$ cat config.mk
export PLATFORM = ihp-sg13g2
export DESIGN_NAME = rooth_sig_dump
export DESIGN_NICKNAME = d
export VERILOG_FILES = /design/src/rtl/rooth_sig_dump.sv
export SDC_FILE = /design/constraint.sdc
export NUM_CORES = 1
export LEC_CHECK = 0
export ABC_AREA = 1
export BUFFER_PORTS_ARGS = -buffer_cell sg13g2_buf_4
export CORE_ASPECT_RATIO = 1.2
export CORE_MARGIN = 20
export CORE_UTILIZATION = 51
export DETAILED_ROUTE_END_ITERATION = 6
export PLACE_DENSITY_LB_ADDON = 0.2
export SYNTH_ARGS = -nofsm -noshare
export SYNTH_HDL_FRONTEND = slang
export SYNTH_SLANG_ARGS = --single-unit
$ cat constraint.sdc
create_clock -name clk -period 2.3 [get_ports clk]
set_input_delay 0.46 -clock clk [delete_from_list [all_inputs] [get_ports clk]]
set_output_delay 0.46 -clock clk [all_outputs]
set_load 0.02 [all_outputs]
$ cat src/rtl/rooth_sig_dump.sv
// Compliance-run monitor: snoops data-memory writes for the signature bounds and the
// end flag, then reads the signature region back and streams it over valid/ready.
// Optional run-phase timeout is compiled in with `define RSD_TIMEOUT_EN.
module rooth_sig_dump #(
    parameter int          AW          = 32,
    parameter int          DW          = 32,
    parameter logic [AW-1:0] BEGIN_ADDR = 'h8,
    parameter logic [AW-1:0] END_ADDR   = 'hC,
    parameter logic [AW-1:0] FLAG_ADDR  = 'h10,
    parameter logic [DW-1:0] END_VALUE  = 'h1,
    parameter int unsigned TIMEOUT_CYC = 15000
) (
    input  logic          clk,
    input  logic          rst,
    input  logic          mem_we_i,
    input  logic [AW-1:0] mem_waddr_i,
    input  logic [DW-1:0] mem_wdata_i,
    output logic          rd_req_o,
    output logic [AW-1:0] rd_addr_o,
    input  logic [DW-1:0] rd_data_i,
    output logic          sig_vld_o,
    output logic [DW-1:0] sig_data_o,
    output logic          sig_last_o,
    input  logic          sig_rdy_i,
    output logic          busy_o,
    output logic          done_o,
    output logic          timeout_o,
    output logic [31:0]   cyc_cnt_o
);

    typedef enum logic [2:0] {
        S_RUN,
        S_CHECK,
        S_READ,
        S_WAIT,
        S_SEND,
        S_DONE
`ifdef RSD_TIMEOUT_EN
        , S_TOUT
`endif
    } state_t;

    state_t        state_q, state_d;
    logic [AW-1:0] begin_q, begin_d;
    logic [AW-1:0] end_q,   end_d;
    logic [AW-1:0] cur_q,   cur_d;
    logic [DW-1:0] data_q,  data_d;
    logic          vld_q,   vld_d;
    logic          last_q,  last_d;
    logic [31:0]   cnt_q,   cnt_d;

    logic [AW-1:0] wdata_addr;
    logic          snoop_en;
    logic          begin_hit;
    logic          end_hit;
    logic          flag_hit;
    logic [AW-1:0] begin_w;
    logic [AW-1:0] end_w;
    logic [AW:0]   cur_inc;
    logic          last_w;
    logic [1:0]    unused_addr_bits;

    // Signature bounds arrive as data words; fit them to the address width.
    if (DW >= AW) begin : g_wide
        assign wdata_addr = mem_wdata_i[AW-1:0];
    end else begin : g_narrow
        assign wdata_addr = {{(AW-DW){1'b0}}, mem_wdata_i};
    end

    assign unused_addr_bits = mem_waddr_i[1:0];

    assign snoop_en  = mem_we_i && (state_q == S_RUN);
    assign begin_hit = snoop_en && (mem_waddr_i[AW-1:2] == BEGIN_ADDR[AW-1:2]);
    assign end_hit   = snoop_en && (mem_waddr_i[AW-1:2] == END_ADDR[AW-1:2]);
    assign flag_hit  = snoop_en && (mem_waddr_i[AW-1:2] == FLAG_ADDR[AW-1:2])
                       && (mem_wdata_i == END_VALUE);

    assign begin_w = {begin_q[AW-1:2], 2'b00};
    assign end_w   = {end_q[AW-1:2], 2'b00};

    // The carry out of cur+4 means the region reaches the top of the address space.
    assign cur_inc = {1'b0, cur_q} + {{(AW-2){1'b0}}, 3'b100};
    assign last_w  = cur_inc[AW] || (cur_inc[AW-1:0] >= end_q);

    always_comb begin
        state_d = state_q;
        begin_d = begin_q;
        end_d   = end_q;
        cur_d   = cur_q;
        data_d  = data_q;
        vld_d   = vld_q;
        last_d  = last_q;
        cnt_d   = cnt_q;
        case (state_q)
            S_RUN: begin
                if (begin_hit) begin
                    begin_d = wdata_addr;
                end
                if (end_hit) begin
                    end_d = wdata_addr;
                end
                if (cnt_q != 32'hFFFF_FFFF) begin
                    cnt_d = cnt_q + 32'd1;
                end
                if (flag_hit) begin
                    state_d = S_CHECK;
                end
`ifdef RSD_TIMEOUT_EN
                else if (cnt_q >= 32'(TIMEOUT_CYC)) begin
                    state_d = S_TOUT;
                end
`endif
            end
            S_CHECK: begin
                begin_d = begin_w;
                end_d   = end_w;
                if (begin_w >= end_w) begin
                    state_d = S_DONE;
                end else begin
                    cur_d   = begin_w;
                    state_d = S_READ;
                end
            end
            S_READ: begin
                state_d = S_WAIT;
            end
            S_WAIT: begin
                data_d  = rd_data_i;
                vld_d   = 1'b1;
                last_d  = last_w;
                state_d = S_SEND;
            end
            S_SEND: begin
                if (sig_rdy_i) begin
                    vld_d   = 1'b0;
                    last_d  = 1'b0;
                    cur_d   = cur_inc[AW-1:0];
                    state_d = last_q ? S_DONE : S_READ;
                end
            end
            S_DONE: begin
                state_d = S_DONE;
            end
`ifdef RSD_TIMEOUT_EN
            S_TOUT: begin
                state_d = S_TOUT;
            end
`endif
            default: begin
                state_d = S_RUN;
            end
        endcase
    end

    always_ff @(posedge clk) begin
        if (rst) begin
            state_q <= S_RUN;
            begin_q <= '0;
            end_q   <= '0;
            cur_q   <= '0;
            data_q  <= '0;
            vld_q   <= 1'b0;
            last_q  <= 1'b0;
            cnt_q   <= '0;
        end else begin
            state_q <= state_d;
            begin_q <= begin_d;
            end_q   <= end_d;
            cur_q   <= cur_d;
            data_q  <= data_d;
            vld_q   <= vld_d;
            last_q  <= last_d;
            cnt_q   <= cnt_d;
        end
    end

    assign rd_req_o   = (state_q == S_READ);
    assign rd_addr_o  = (state_q == S_READ) ? cur_q : '0;
    assign sig_vld_o  = vld_q;
    assign sig_data_o = data_q;
    assign sig_last_o = last_q;
    assign busy_o     = (state_q == S_CHECK) || (state_q == S_READ) ||
                        (state_q == S_WAIT)  || (state_q == S_SEND);
    assign done_o     = (state_q == S_DONE);
    assign cyc_cnt_o  = cnt_q;
`ifdef RSD_TIMEOUT_EN
    assign timeout_o  = (state_q == S_TOUT);
`else
    assign timeout_o  = 1'b0;
`endif

endmodule

==> results.ini, run 1 <==
[status]
status = finished with violations
violations = max-fanout violations, negative setup slack

[clocking]
worstSkewPairLatency_ns = 0.37
cts_sinks = 161
root_buffer = buf_8
numCtsBuffers = 49
cts_hold_buf = 0
path_clk_slew_ns = 0.03
clk_path_buf_depth = 3
ctsHtreeMaxLevel = 5
cts_tree = done

[sta]
min_period_ns = 2.67
drv_slew = 0
setup_tns_ns = -0.935
drv_fanout = 1
rsz0062_at_grt = yes
setup_viol = 6
fin_skew_ns = 0.00733
max_freq_mhz = 375
fin_ws_ns = -0.366
max_slew_margin = 0.818
worst-slew-pin-transition_ns = 0.455
finalHoldViolCount = 0
fin_crit_sh = 1.16

[synthesis]
yosys.area.top_type_share = 0.477
yosys.area.top_type = dfrbpq_1
synth_area_leaders = dfrbpq_1, a21oi_1, o21ai_1, nand2_1, nor2_1
ys_ff_latch = 161
avgSynthCellArea_um2 = 13.7
ys.warnings.count = 1
ys_dominant_reg_cell = dfrbpq_1
synth_cell_type_count = 28
syn_inst = 1206
ys_seq_area_frac = 0.477
netlist_area_um2 = 16500

[power_and_ir_drop]
leakagePower_nw = 671
p_switching_mw = 1.05
clockPowerShare = 0.427
p_comb_frac = 0.031
ir_drop_uv = 7520
swShare = 0.150
seq_power_share = 0.542
p_int_mw = 5.97
total_power_mw = 7.02
powerDensity_nw_per_um2 = 301

[die]
io_pins = 202
tap_cells = 0
core_area_um2 = 31600
start_util = 0.523
rows = 51
die_y_um = 237
fp.dieW_um = 204
dieArea_um2 = 48500

[route]
dr.pass1.iters = 7
dr_total_vias = 9773
via_per_inst = 5.60
wl_per_cell_um = 23.8
final_antenna_net_count = 0
drt-total-wl_mm = 41.6
drc = 0
drtIter0Drc = 606

[place]
place_ws_ns = -0.371
io_buffers = 196
dp_hpwl_mm = 32.9
place_congestion = 0.626

[critical_path]
critPathMaxFanout = 3
required_ns = 2.55
startpoint_type = flop
cpPeakStageDelay_ns = 0.20
worstSetupPathType = reg2reg
critPathCaptureType = flop
cp_slowest_cell = dfrbpq_2
arrival_ns = 2.91

[finish]
n_antenna_cell = 0
multiInputGateArea_um2 = 7470
fillers = 1519
syn2layout_area_growth_pct = 40.9
regArea_um2 = 7910
fin_nets = 1847
drive_gt1_frac = 0.201

[global_routing]
grtUsageTotal = 0.110
antenna_found_initial = 0
grt_pass1_vias = 9350
grt_max_degree = 17
globalRouteOverflowTotal = 0
grt_pass1_wl_mm = 62.0

[min_path]
hp-class = in2reg

[job]
cap_violations = 0

==> through the flow <==
| step | hold WS (ns) | area [µm²] | utilization | instances |
|---|---|---|---|---|
| after floorplan | 0.283 | 17700 | - | 1368 |
| after global placement | 0.294 | 21200 | 0.670 | 1647 |
| after detailed placement | 0.302 | 21200 | 0.670 | 1647 |
| after CTS | 0.232 | 22900 | 0.724 | 1720 |
| after global routing | 0.226 | 23300 | 0.737 | 1746 |
| final | 0.254 | 23300 | 0.737 | 1746 |
==> Yosys cell counts (15+ instances only) <==
| cell type | instances |
|---|---|
| nor2_1 | 137 |
| xnor2_1 | 15 |
| nor4_1 | 15 |
| o21ai_1 | 138 |
| nand4_1 | 27 |
| buf_1 | 61 |
| a22oi_1 | 20 |
| inv_1 | 157 |
| a21oi_1 | 157 |
| nor2b_1 | 29 |
| nand3_1 | 26 |
| nand2_1 | 157 |
| nor3_1 | 41 |
| dfrbpq_1 | 161 |
==> routing by layer <==
metal,track usage,vias up,wire [µm]
Metal5,0,-,31
Metal4,0.00880,4,2900
Metal3,0.165,365,17100
Metal2,0.284,4347,21500
Metal1,-,5057,-
==> worst max-delay path: cells and delay by family (launching register included) <==
kind / cells / cell delay [ns]
AOI/OAI and AO/OA: 2 / 0.13
buffers and inverters: 8 / 0.54
DFF: 1 / 0.20
xor gates and xnor gates: 1 / 0.11
and+or+nand+nor: 23 / 1.56
==> final timing paths <==
| kind | start | to | slack, ns | cells after the start |
|---|---|---|---|---|
| setup / recovery | cur_q[2] | sig_last_o | -0.37 | 34 |
| hold reg to reg | cur_q[30] | cur_q[30] | 0.31 | 2 |
| hold / removal | rd_data_i[24] | sig_data_o[24] | 0.25 | 3 |
| setup reg to reg | cur_q[2] | sig_last_o | -0.37 | 34 |
==> kinds of logic after synthesis <==
group,synth area share
flip-flops,0.477
AND/OR/NAND/NOR,0.241
other,0.000877
XOR/XNOR,0.0132
AO/OA/AOI/OAI,0.187
buffers and inverters,0.0815
==> power by group through the flow <==
stage                     registers, mW  logic (mW)  clock network, mW
final                              3.80       0.221               3.00
after CTS                          3.80       0.214               3.01
after floorplan                    3.83      0.0838                  0
after global placement             3.83       0.210                  0
after global routing               3.80       0.242               3.13
after detailed placement           3.83       0.213                  0
==> state kept, by name, summed over array words and instances (netlist names) <==
register,count
begin_q,30
end_q,32
cur_q,30
sig_last_o,1
state_q,3
sig_vld_o,1
cyc_cnt_o,32
sig_data_o,32
==> layout by cell type, fill, tap and decap left out, drive strengths merged, types with 20 or more instances in the layout <==
| cell | count |
|---|---|
| a21oi | 158 |
| a22oi | 20 |
| buf | 442 |
| dfrbpq | 161 |
| inv | 158 |
| nand2 | 163 |
| nand3 | 26 |
| nand4 | 27 |
| nor2 | 139 |
| nor2b | 29 |
| nor3 | 52 |
| o21ai | 138 |
| tiehi | 161 |
==> timing repair <==
action / CTS / global route
pin swaps: 2 / 23
setup buffers: 23 / 26
endpoints found under the setup margin: 7 / 40
resized for setup: 8 / 58
==> cell type report <==
class	count	share of cell area
Clock inverter	1	0.000233
Tie cell	164	0.0510
Clock buffer	49	0.0645
Inverter	157	0.0369
Multi-Input combinational cell	821	0.321
Sequential cell	161	0.339
Timing Repair Buffer	393	0.188
Note: power is estimated with default switching activity, not from simulation.
==> inputs of run 2 (changes only) <==
--- a/config.mk
+++ b/config.mk
@@ -10,6 +10,7 @@
 export CORE_ASPECT_RATIO = 1.2
 export CORE_MARGIN = 20
 export CORE_UTILIZATION = 51
+export CTS_BUF_LIST = sg13g2_buf_16
 export DETAILED_ROUTE_END_ITERATION = 6
 export PLACE_DENSITY_LB_ADDON = 0.2
 export SYNTH_ARGS = -nofsm -noshare
==> results.ini, run 2 (synthesized netlist as in run 1, its figures left out) <==
[power_and_ir_drop]
p_comb_frac = 0.027  ; -0.004
p_int_mw = 6.99  ; +17%
powerDensity_nw_per_um2 = 339  ; +13%
leakagePower_nw = 653  ; -2.7%
p_switching_mw = 1.23  ; +17%
clockPowerShare = 0.510  ; +0.083
total_power_mw = 8.23  ; +17%
ir_drop_uv = 10700  ; +42%
swShare = 0.150  ; about the same
seq_power_share = 0.463  ; -0.079

[job]
cap_violations = 0  ; unchanged

[min_path]
hp-class = reg2reg
min_from = cur_q[30]
hold-path-endpoint = cur_q[30]
whs_path_depth = 2  ; -1

[sta]
rsz0062_at_grt = yes
min_period_ns = 2.78  ; +0.113 ns
setup_tns_ns = -1.25  ; -0.313 ns
finalHoldViolCount = 0  ; unchanged
fin_skew_ns = 0.00465  ; -0.00268 ns
drv_fanout = 1  ; unchanged
setup_viol = 6  ; unchanged
fin_ws_ns = -0.479  ; -0.113 ns
max_slew_margin = 0.821  ; +0.00219
max_freq_mhz = 360  ; -4.1%
hold_slack_ns = 0.313  ; +0.0594 ns
fin_crit_sh = 1.21  ; +0.0491
drv_slew = 0  ; unchanged
worst-slew-pin-transition_ns = 0.450  ; -0.00550 ns

[place]
place_congestion = 0.626  ; unchanged
io_buffers = 196  ; unchanged
dp_hpwl_mm = 32.9  ; unchanged
place_ws_ns = -0.371  ; unchanged

[die]
io_pins = 202  ; unchanged
fp.dieW_um = 204  ; unchanged
die_y_um = 237  ; unchanged
rows = 51  ; unchanged
core_area_um2 = 31600  ; unchanged
dieArea_um2 = 48500  ; unchanged
start_util = 0.523  ; unchanged
tap_cells = 0  ; unchanged

[finish]
fillers = 1395  ; -8.2%
syn2layout_area_growth_pct = 46.8
drive_gt1_frac = 0.214  ; +0.0129
final_common_cell = buf_4
layout_common_cells = buf_4, buf_1, tiehi
fin_nets = 1854  ; +0.38%
n_antenna_cell = 0  ; unchanged

[critical_path]
cp_slowest_cell = dfrbpq_2
critPathMaxFanout = 3  ; unchanged
startpoint_type = flop
critPathCaptureType = flop
crit_family = simple AND/OR/NAND/NOR gates
worstSetupPathType = reg2reg
path_common_cell = nand2_1
cpPeakStageDelay_ns = 0.19  ; about the same
regToRegSetupSlack_ns = -0.48  ; -0.11 ns
reg2reg_depth = 32  ; -5.9%
r2r-start = cur_q[4]
arrival_ns = 2.94  ; +0.03 ns
crit_buf_inv = 7  ; -1
required_ns = 2.46  ; -0.09 ns
worstReg2RegEnd = sig_last_o

[global_routing]
grt_pass1_wl_mm = 63.2  ; +1.9%
grt_pass1_vias = 9440  ; +0.96%
globalRouteOverflowTotal = 0  ; unchanged
grt_max_degree = 17  ; unchanged
antenna_found_initial = 0  ; unchanged
grtUsageTotal = 0.113  ; +0.00247

[clocking]
path_clk_slew_ns = 0.02  ; about the same
cts_tree = done
worstSkewPairLatency_ns = 0.29  ; -0.08 ns
root_buffer = buf_16
clk_path_buf_depth = 3  ; unchanged
ctsHtreeMaxLevel = 5  ; unchanged
numCtsBuffers = 49  ; unchanged
cts_sinks = 161  ; unchanged

[route]
dr.pass1.iters = 5  ; -2
wl_per_cell_um = 24.5  ; +2.9%
drc = 0  ; unchanged
final_antenna_net_count = 0  ; unchanged
drt-total-wl_mm = 42.9  ; +3.3%
via_per_inst = 5.68  ; +1.4%
drtIter0Drc = 624  ; +3.0%
dr_total_vias = 9949  ; +1.8%

[status]
violations = max-fanout violations, negative setup slack
status = finished with violations

[run 2: cell types whose count changed in the layout (fill, tap and decap cells not counted), moves of 4 or more]
cell / delta
inv_2: +5
inv_1: -5
dfrbpq_1: -6
nand2_2: +7
buf_8: -28
dfrbpq_2: +6
nand2_1: -7
buf_1: +4
buf_16: +35
[run 2: power groups by stage]
| stage | logic [mW] | registers, mW | clock network [mW] |
|---|---|---|---|
| 5_1_grt | 0.243 | 3.81 | 4.33 |
| 3_5_place_dp | 0.213 | 3.83 | 0 |
| 4_1_cts | 0.214 | 3.80 | 4.21 |
| 6_report | 0.223 | 3.81 | 4.20 |
| 2_1_floorplan | 0.0838 | 3.83 | 0 |
| 3_3_place_gp | 0.210 | 3.83 | 0 |
[run 2: per-layer routing]
metal | global-route usage | wire, µm | up-vias
Metal1 | - | - | 5079
Metal2 | 0.295 | 22600 | 4467
Metal3 | 0.165 | 17400 | 399
Metal4 | 0.00880 | 2880 | 4
Metal5 | 0 | 4 | -
[run 2: how the worst max path moves through the flow]
| stage | start | to | cells past startpoint |
|---|---|---|---|
| after floorplan | cur_q[2] | sig_last_o | 20 |
| after global placement | cur_q[3] | sig_last_o | 21 |
| after detailed placement | cur_q[3] | sig_last_o | 22 |
| after CTS | cur_q[4] | sig_last_o | 24 |
| after global routing | cur_q[3] | sig_last_o | 22 |
| final | cur_q[4] | sig_last_o | 32 |
[run 2: layout make-up]
type / count / area, µm² / share of cell area
Clock buffer: 49 / 2220 / 0.0915
Multi-Input combinational cell: 821 / 7510 / 0.309
Sequential cell: 161 / 7920 / 0.326
Timing Repair Buffer: 400 / 4570 / 0.188
Tie cell: 164 / 1190 / 0.0490
Inverter: 157 / 869 / 0.0358
Clock inverter: 1 / 5.44 / 0.000224
[run 2: stage by stage]
stage                util  cell area [µm²]  cells
global route        0.767            24300   1753
finish              0.767            24300   1753
floorplan               -            17700   1368
global placement    0.670            21200   1647
detailed placement  0.670            21200   1647
CTS                 0.748            23700   1729
[run 2: repair_timing]
action                                  CTS  global route
endpoints found under the setup margin    7            40
hold buffers                              0             0
gates resized for setup                   7            97
pin swaps                                 3            31
setup buffers                            33            27
[run 2: worst reg2reg max path, delay by kind of cell, from the launching register on]
kind | cells | stage delay (ns)
flops | 1 | 0.19
buf+inv | 7 | 0.54
compound gates | 3 | 0.20
simple gates | 21 | 1.59
xor+xnor | 1 | 0.12
==> inputs of run 3 (changes only) <==
--- a/config.mk
+++ b/config.mk
@@ -7,7 +7,7 @@
 export LEC_CHECK = 0
 export ABC_AREA = 1
 export BUFFER_PORTS_ARGS = -buffer_cell sg13g2_buf_4
-export CORE_ASPECT_RATIO = 1.2
+export CORE_ASPECT_RATIO = 0.8
 export CORE_MARGIN = 20
 export CORE_UTILIZATION = 51
 export CTS_BUF_LIST = sg13g2_buf_16
==> results.ini, run 3 (synthesized netlist as in run 1, its figures left out) <==
[global_routing]
grt_pass1_vias = 9582  ; +1.5%
grt_pass1_wl_mm = 63.6  ; +0.63%
grtUsageTotal = 0.113  ; about the same
globalRouteOverflowTotal = 0  ; unchanged
grt_max_degree = 17  ; unchanged
antenna_found_initial = 0  ; unchanged

[status]
status = finished with violations
violations = max-fanout violations, negative setup slack

[sta]
fin_skew_ns = 0.00396  ; -0.000691 ns
min_period_ns = 2.84  ; +0.0583 ns
fin_crit_sh = 1.23  ; +0.0253
finalHoldViolCount = 0  ; unchanged
fin_ws_ns = -0.537  ; -0.0583 ns
drv_fanout = 1  ; unchanged
max_slew_margin = 0.856  ; +0.0352
max_freq_mhz = 352  ; -2.1%
drv_slew = 0  ; unchanged
setup_viol = 8  ; +2
setup_tns_ns = -1.73  ; -0.478 ns
rsz0062_at_grt = yes
worst-slew-pin-transition_ns = 0.362  ; -0.0883 ns

[route]
dr.pass1.iters = 5  ; unchanged
dr_total_vias = 9884  ; -0.65%
drc = 0  ; unchanged
drt-total-wl_mm = 43.3  ; +0.86%
final_antenna_net_count = 0  ; unchanged
drtIter0Drc = 635  ; +1.8%
wl_per_cell_um = 24.4  ; -0.50%
via_per_inst = 5.56  ; -2.0%

[critical_path]
critPathMaxFanout = 4  ; +1
worstReg2RegEnd = sig_last_o
critPathCaptureType = flop
required_ns = 2.45  ; about the same
reg2reg_depth = 24  ; -25%
startpoint_type = flop
r2r-start = cur_q[4]
worstSetupPathType = reg2reg
regToRegSetupSlack_ns = -0.54  ; -0.06 ns
arrival_ns = 2.99  ; +0.05 ns

[power_and_ir_drop]
leakagePower_nw = 612  ; -6.3%
powerDensity_nw_per_um2 = 336  ; -0.81%
total_power_mw = 8.24  ; +0.15%
ir_drop_uv = 7700  ; -28%

[die]
die_y_um = 201  ; -15%
start_util = 0.531  ; +0.00800
core_area_um2 = 31200  ; -1.5%
rows = 41  ; -20%
dieArea_um2 = 48500  ; about the same
fp.dieW_um = 241  ; +18%
tap_cells = 0  ; unchanged
io_pins = 202  ; unchanged

[clocking]
worstSkewPairLatency_ns = 0.29  ; about the same
ctsHtreeMaxLevel = 5  ; unchanged
path_clk_slew_ns = 0.02  ; about the same
clk_path_buf_depth = 3  ; unchanged
root_buffer = buf_16
cts_tree = done
cts_sinks = 161  ; unchanged
numCtsBuffers = 49  ; unchanged

[finish]
final_common_cell = buf_1
fin_nets = 1878  ; +1.3%
stdcell_count = 1777  ; +1.4%
n_antenna_cell = 0  ; unchanged
drive_gt1_frac = 0.208  ; -0.00627
final_cell_area_um2 = 24500  ; +0.97%
syn2layout_area_growth_pct = 48.2
layout_common_cells = buf_1, buf_4, tiehi
post-route-util = 0.787  ; +0.0193

[place]
place_congestion = 0.630  ; +0.64%
placed_cell_area_um2 = 21300  ; +0.28%
dp_hpwl_mm = 32.6  ; -0.68%
io_buffers = 196  ; unchanged
dp.cells = 1652  ; +0.30%

[min_path]
min_from = cur_q[30]
hold-path-endpoint = cur_q[30]
whs_path_depth = 2  ; unchanged
hp-class = reg2reg

[job]
cap_violations = 0  ; unchanged

## run 3: cell types whose count changed in the layout (fill, tap and decap cells not counted), sizes merged
cell	previous run	this run
buf	449	473
## run 3: through the flow
step,worst slack (ns),hold WS (ns)
2_1_floorplan,-0.170,0.283
3_3_place_gp,-0.221,0.299
5_1_grt,-0.755,0.310
4_1_cts,-0.353,0.307
3_5_place_dp,-0.349,0.306
6_report,-0.537,0.310
## run 3: area by class of cell
class                           count  area (µm²)
Inverter                          157         875
Multi-Input combinational cell    821        7530
Sequential cell                   161        7910
Tie cell                          164        1190
Timing Repair Buffer              424        4790
Clock inverter                      1        5.44
Clock buffer                       49        2220
Fill cell                        1332        6650
## run 3: worst max path at each step
stage	endpoint	cells past startpoint	start	slack [ns]
6_report	sig_last_o	24	cur_q[4]	-0.54
3_3_place_gp	sig_last_o	21	cur_q[5]	-0.22
3_5_place_dp	sig_last_o	21	cur_q[3]	-0.35
5_1_grt	sig_last_o	24	cur_q[4]	-0.76
2_1_floorplan	sig_last_o	20	cur_q[2]	-0.17
4_1_cts	sig_last_o	24	cur_q[3]	-0.35
## run 3: per-layer routing
metal | global-route usage | up-vias | wire [µm] | part of all wire
Metal5 | 0 | - | 82 | 0.0019
Metal4 | 0.000276 | 5 | 1990 | 0.046
Metal3 | 0.184 | 342 | 19200 | 0.44
Metal2 | 0.278 | 4409 | 22000 | 0.51
Metal1 | - | 5128 | - | -
## run 3: critical path: stages, from the launching register on
cell and delay, ns:
dfrbpq_2 0.21, inv_4 0.04, nor3_2 0.13, nand4_1 0.20
nor3_2 0.13, buf_1 0.10, nand4_1 0.08, buf_2 0.10
nor3_2 0.11, nand4_1 0.20, nor3_2 0.14, nand4_1 0.11
buf_2 0.12, nor3_2 0.16, nand2_2 0.11, buf_1 0.09
nand2_2 0.04, a21oi_1 0.08, nor2_1 0.10, nand2_1 0.09
nand2_2 0.06, nand3_1 0.10, nand3_1 0.08, nand2_2 0.06
a21oi_2 0.07
## run 3: what timing repair did
item	in CTS	in global routing
hold endpoints to repair	0	0
setup buffers	29	50
hold buffers	0	0
setup endpoints to repair	12	39
pin swaps	9	37
gates cloned	0	0
gates resized for setup	16	90
## run 3: where the power goes
part	internal (mW)	total [mW]	switching, mW
Sequential	3.80	3.81	0.00214
Clock	3.08	4.21	1.13
Combinational	0.105	0.223	0.118
Total	6.99	8.24	1.25
